## src/rtl/cu_mul_wb.sv

```systemverilog
// Multiplier execute/write-back control: two-stage result pipeline,
// register-file write port, operand forwarding and multiplier status flags.
module cu_mul_wb #(
    parameter int RF_DATASIZE = 16,
    parameter int RF_ADDRSIZE = 4
) (
    input  logic                   clk,
    input  logic                   reset,
    input  logic                   ps_mul_en,
    input  logic                   ps_mul_otreg,
    input  logic [RF_ADDRSIZE-1:0] ps_cu_rn_addr,
    input  logic [RF_ADDRSIZE-1:0] ps_cu_rx_addr,
    input  logic [RF_ADDRSIZE-1:0] ps_cu_ry_addr,
    input  logic [RF_DATASIZE-1:0] rf_cu_rx,
    input  logic [RF_DATASIZE-1:0] rf_cu_ry,
    input  logic [RF_DATASIZE-1:0] mul_xb_rn,
    input  logic                   mul_ps_ov,
    input  logic                   mul_ps_mn,
    input  logic                   ps_astat_clr,
    output logic [RF_DATASIZE-1:0] xb_cu_rx,
    output logic [RF_DATASIZE-1:0] xb_cu_ry,
    output logic                   cu_rf_wen,
    output logic [RF_ADDRSIZE-1:0] cu_rf_waddr,
    output logic [RF_DATASIZE-1:0] cu_rf_wdata,
    output logic                   ps_mv,
    output logic                   ps_mn,
    output logic                   ps_mos
);

    logic                   r_e_vld;
    logic                   r_e_otreg;
    logic [RF_ADDRSIZE-1:0] r_e_addr;
    logic                   r_w_vld;
    logic [RF_ADDRSIZE-1:0] r_w_addr;
    logic [RF_DATASIZE-1:0] r_w_data;
    logic                   r_mv;
    logic                   r_mn;
    logic                   r_mos;

    logic w_e_wr;
    logic w_e_hit_x;
    logic w_e_hit_y;
    logic w_w_hit_x;
    logic w_w_hit_y;

    // Execute-stage entry is an Rn write whose result is on mul_xb_rn now
    assign w_e_wr    = r_e_vld & ~r_e_otreg;
    assign w_e_hit_x = w_e_wr & (r_e_addr == ps_cu_rx_addr);
    assign w_e_hit_y = w_e_wr & (r_e_addr == ps_cu_ry_addr);
    assign w_w_hit_x = r_w_vld & (r_w_addr == ps_cu_rx_addr);
    assign w_w_hit_y = r_w_vld & (r_w_addr == ps_cu_ry_addr);

    // Execute stage: track the issuing instruction's destination
    always_ff @(posedge clk or negedge reset) begin
        if (!reset) begin
            r_e_vld   <= 1'b0;
            r_e_otreg <= 1'b0;
            r_e_addr  <= '0;
        end else begin
            r_e_vld <= ps_mul_en;
            if (ps_mul_en) begin
                r_e_otreg <= ps_mul_otreg;
                r_e_addr  <= ps_cu_rn_addr;
            end
        end
    end

    // Write stage: capture the multiplier result for Rn destinations
    always_ff @(posedge clk or negedge reset) begin
        if (!reset) begin
            r_w_vld  <= 1'b0;
            r_w_addr <= '0;
            r_w_data <= '0;
        end else begin
            r_w_vld  <= w_e_wr;
            r_w_addr <= r_e_addr;
            if (w_e_wr) begin
                r_w_data <= mul_xb_rn;
            end
        end
    end

    // Status flags: mv/mn follow each result, mos is sticky with set priority
    always_ff @(posedge clk or negedge reset) begin
        if (!reset) begin
            r_mv  <= 1'b0;
            r_mn  <= 1'b0;
            r_mos <= 1'b0;
        end else begin
            if (r_e_vld) begin
                r_mv <= mul_ps_ov;
                r_mn <= mul_ps_mn;
            end
            if (r_e_vld & mul_ps_ov) begin
                r_mos <= 1'b1;
            end else if (ps_astat_clr) begin
                r_mos <= 1'b0;
            end
        end
    end

    // Operand forwarding: newest in-flight result wins over older ones
    always_comb begin
        xb_cu_rx = rf_cu_rx;
        xb_cu_ry = rf_cu_ry;
        if (w_e_hit_x) begin
            xb_cu_rx = mul_xb_rn;
        end else if (w_w_hit_x) begin
            xb_cu_rx = r_w_data;
        end
        if (w_e_hit_y) begin
            xb_cu_ry = mul_xb_rn;
        end else if (w_w_hit_y) begin
            xb_cu_ry = r_w_data;
        end
    end

    assign cu_rf_wen   = r_w_vld;
    assign cu_rf_waddr = r_w_addr;
    assign cu_rf_wdata = r_w_data;
    assign ps_mv       = r_mv;
    assign ps_mn       = r_mn;
    assign ps_mos      = r_mos;

endmodule

```

## config.mk

```make
export PLATFORM = ihp-sg13g2
export DESIGN_NAME = cu_mul_wb
export DESIGN_NICKNAME = d
export VERILOG_FILES = /design/src/rtl/cu_mul_wb.sv
export SDC_FILE = /design/constraint.sdc
export NUM_CORES = 1
export LEC_CHECK = 0
export BUFFER_PORTS_ARGS = -buffer_cell sg13g2_buf_2
export CAP_MARGIN = 30
export CORE_MARGIN = 17
export CORE_UTILIZATION = 44
export CTS_CLUSTER_DIAMETER = 150
export DETAILED_ROUTE_END_ITERATION = 16
export GPL_ROUTABILITY_DRIVEN = 0
export HOLD_SLACK_MARGIN = 0.15
export PLACE_DENSITY = 0.78
export SLEW_MARGIN = 10
export SYNTH_ARGS = -nofsm -noshare
export SYNTH_HDL_FRONTEND = slang
export SYNTH_SLANG_ARGS = --single-unit
```

## constraint.sdc

```tcl
create_clock -name clk -period 2.2 [get_ports clk]
set_input_delay 0.11 -clock clk [delete_from_list [all_inputs] [get_ports clk]]
set_output_delay 0.11 -clock clk [all_outputs]
set_load 0.02 [all_outputs]
```

==> flow_summary.ini <==
[clock_network]
cts_root_buffer = buf_4
cts_made_buffers = 9
cts_tree = built
clk_pin_slew_worst_paths_ns = 0.04
clkLatencyLatePin_ns = 0.22
cts_buffer_depth = 2
cts_setup_buffers = 0
h-tree-depth = 3
clock-sinks = 30

[sta]
max_freq_ghz = 0.5360
worst_pin_slew_ns = 0.3402
tns_ns = 0
relSlewSlack_pct = 86.43
drv_fanout = 0
finalCriticalPeriod_ns = 1.866
final_max_slew_viol_count = 0
fin_crit_sh_pct = 84.80
hold_violations = 0
finalSetupViolCount = 0
clock-skew-final_ns = 0.002969
rsz0062_at_grt = no

[worst_setup_path]
worstPathRequired_ns = 2.09
crit_chain = nor2b_1, o21ai_1, a21oi_1, nand4_1, buf_1, mux2_1, buf_2
crit_type = reg2out
path_delay_family = simple AND/OR/NAND/NOR gates
crit_buf_inv = 2
end_kind = output pin
cpPeakStageDelay_ns = 0.32
crit_path_max_fanout = 8
worstPathArrival_ns = 1.76
critPathLaunchType = flip-flop
critPathSlowestCell = nand4_1

[die]
tap_cells = 0
rows = 23
coreArea_um2 = 7762
die_h_um = 123.7
die_x_um = 123.7
ios = 123
die_area_um2 = 15290
start_util_pct = 45.58

[route]
metal4_length_um = 218
vias_per_cell = 5.790
num_vias = 1899
wirelength_metal2_um = 5312
drc = 0
drtIter0Drc = 92
ant_nets = 0
wl_metal3_um = 4519
finalWirelength_um = 10050
wire_per_inst_um = 30.64
first_pass_iters = 4

[layout]
ff_latch_area_um2 = 1470
antenna_cells = 0
fin_area_um2 = 5240
stdcell_count = 328
layout.nets = 395
syn2layout_area_growth_pct = 48.10
mostFrequentLayoutCells = buf_2 (122), mux2_1 (80), dfrbpq_1 (30)
final_common_cell = buf_2
layout-drive-gt1-share_pct = 42.38
multiInputGateArea_um2 = 1940
fill_cells = 354

[power]
p_int_w = 0.001190
swShare_pct = 23.41
p_leak_nw = 204.7
switchingPower_w = 0.0003638
vdd_drop_max_uv = 3794
powerDensity_nw_per_um2 = 296.6
clock_power_share_pct = 18.3
power_frac_comb_pct = 25.5
p_seq_share_pct = 56.2

[yosys]
synth_nets = 228
synth_area_leader_cell = dfrbpq_1
ys_seq_elements = 30
synth_top_area_share_pct = 41.54
synth_ff_type = dfrbpq_1
syn_inst = 161
yosysSeqAreaShare_pct = 41.54
synthTopCellsByArea = dfrbpq_1 (42%), mux2_1 (41%), mux2_2 (3.4%)
synth_area_per_cell_um2 = 21.98
synth_area_um2 = 3538
synthDistinctLibCells = 20
yosysWarnings = 1

[global_route]
grt_pass1_vias = 1992
gr-total-overflow = 0
grt_max_degree = 9
antenna_found_initial = 0
grt_usage_pct = 9.041
grt_pass1_wl_um = 14910

[placed_design]
place_hpwl_um = 7830
place_inst = 290
portBuffers = 122
dpl-instance-area_um2 = 4658

[job]
maxCapViolCount = 0

[hold_path]
min_path_type = reg2reg

[outcome]
status = finished clean
-- cell usage after synthesis, types with 2 or more instances --
cell type,number
buf_4,2
nor4_2,2
xnor2_1,4
inv_1,6
nor2b_1,2
mux2_1,80
dfrbpq_1,30
mux2_2,6
o21ai_1,4
buf_2,4
nand2_1,2
nand4_1,2
nand2b_1,4
xor2_1,7
-- state kept, by name (all words and copies together) (netlist names) --
| signal | cells |
|---|---|
| r_e_addr | 4 |
| ps_mv | 1 |
| cu_rf_wdata | 16 |
| r_e_otreg | 1 |
| cu_rf_waddr | 4 |
| ps_mos | 1 |
| ps_mn | 1 |
| r_e_vld | 1 |
| cu_rf_wen | 1 |
-- layout make-up --
cell class | instances | area share (%)
inverters | 6 | 0.6233
clock buffers | 9 | 2.493
clock inverters | 2 | 0.2078
repair buffers | 164 | 31.61
multi-input cells | 117 | 37.02
flip-flops and latches | 30 | 28.05
-- per-layer routing --
| metal | vias to the layer above | share of wire (%) | global-route usage (%) |
|---|---|---|---|
| Metal5 | - | 0 | 0 |
| Metal4 | 0 | 2.2 | 0 |
| Metal3 | 40 | 45 | 14.04 |
| Metal2 | 922 | 53 | 23.35 |
| Metal1 | 937 | - | - |
-- logic make-up after synthesis --
| family | after synthesis | synth area share, % |
|---|---|---|
| flops | 30 | 41.54 |
| buf+inv | 14 | 3.641 |
| mux | 86 | 44.41 |
| compound gates | 6 | 1.589 |
| xor+xnor | 11 | 4.513 |
| simple gates | 14 | 4.308 |
-- stage by stage --
stage	hold slack [ns]	total power (W)	setup WS, ns	util [%]
5_1_grt	0.2734	0.001620	0.1183	67.51
3_3_place_gp	0.2473	0.001235	0.5662	60.00
3_5_place_dp	0.2510	0.001243	0.5417	60.00
6_report	0.2639	0.001554	0.3343	67.51
4_1_cts	0.2611	0.001555	0.2998	67.51
2_1_floorplan	0.1422	0.001069	0.7532	-
-- power by group through the flow --
stage / clock network, W / registers [W] / logic [W]
global route: 0.000316 / 0.000881 / 0.000422
floorplan: 0 / 0.000906 / 0.000163
detailed placement: 0 / 0.000879 / 0.000364
global placement: 0 / 0.000877 / 0.000359
CTS: 0.000288 / 0.000872 / 0.000395
finish: 0.000284 / 0.000873 / 0.000397
-- worst reg2reg max path, stage delays in order, from the launching register on --
cell      delay, ns
dfrbpq_1       0.21
nor2b_1        0.25
buf_1          0.27
buf_1          0.27
mux2_1         0.21
-- timing repair --
| action | 4_1_cts | 5_1_grt |
|---|---|---|
| hold endpoints to repair | 27 | 0 |
| gates resized for setup | 0 | 0 |
| hold buffers | 27 | 0 |
-- path summary, 6_finish.rpt --
| check | start | endpoint | slack, ns | depth (start not counted) |
|---|---|---|---|---|
| worst max-delay path | r_e_vld | xb_cu_rx[13] | 0.33 | 7 |
| worst min-delay path | r_e_addr[3] | cu_rf_waddr[3] | 0.26 | 0 |
| worst max register to register | r_e_vld | cu_rf_wdata[14] | 0.87 | 4 |
| worst min register to register | r_e_addr[3] | cu_rf_waddr[3] | 0.26 | 0 |
| max in group asynchronous | reset | cu_rf_wdata[14] | 1.33 | 4 |
| min in group asynchronous | reset | r_e_addr[0] | 0.46 | 2 |
(Power assumes the default switching activity.)
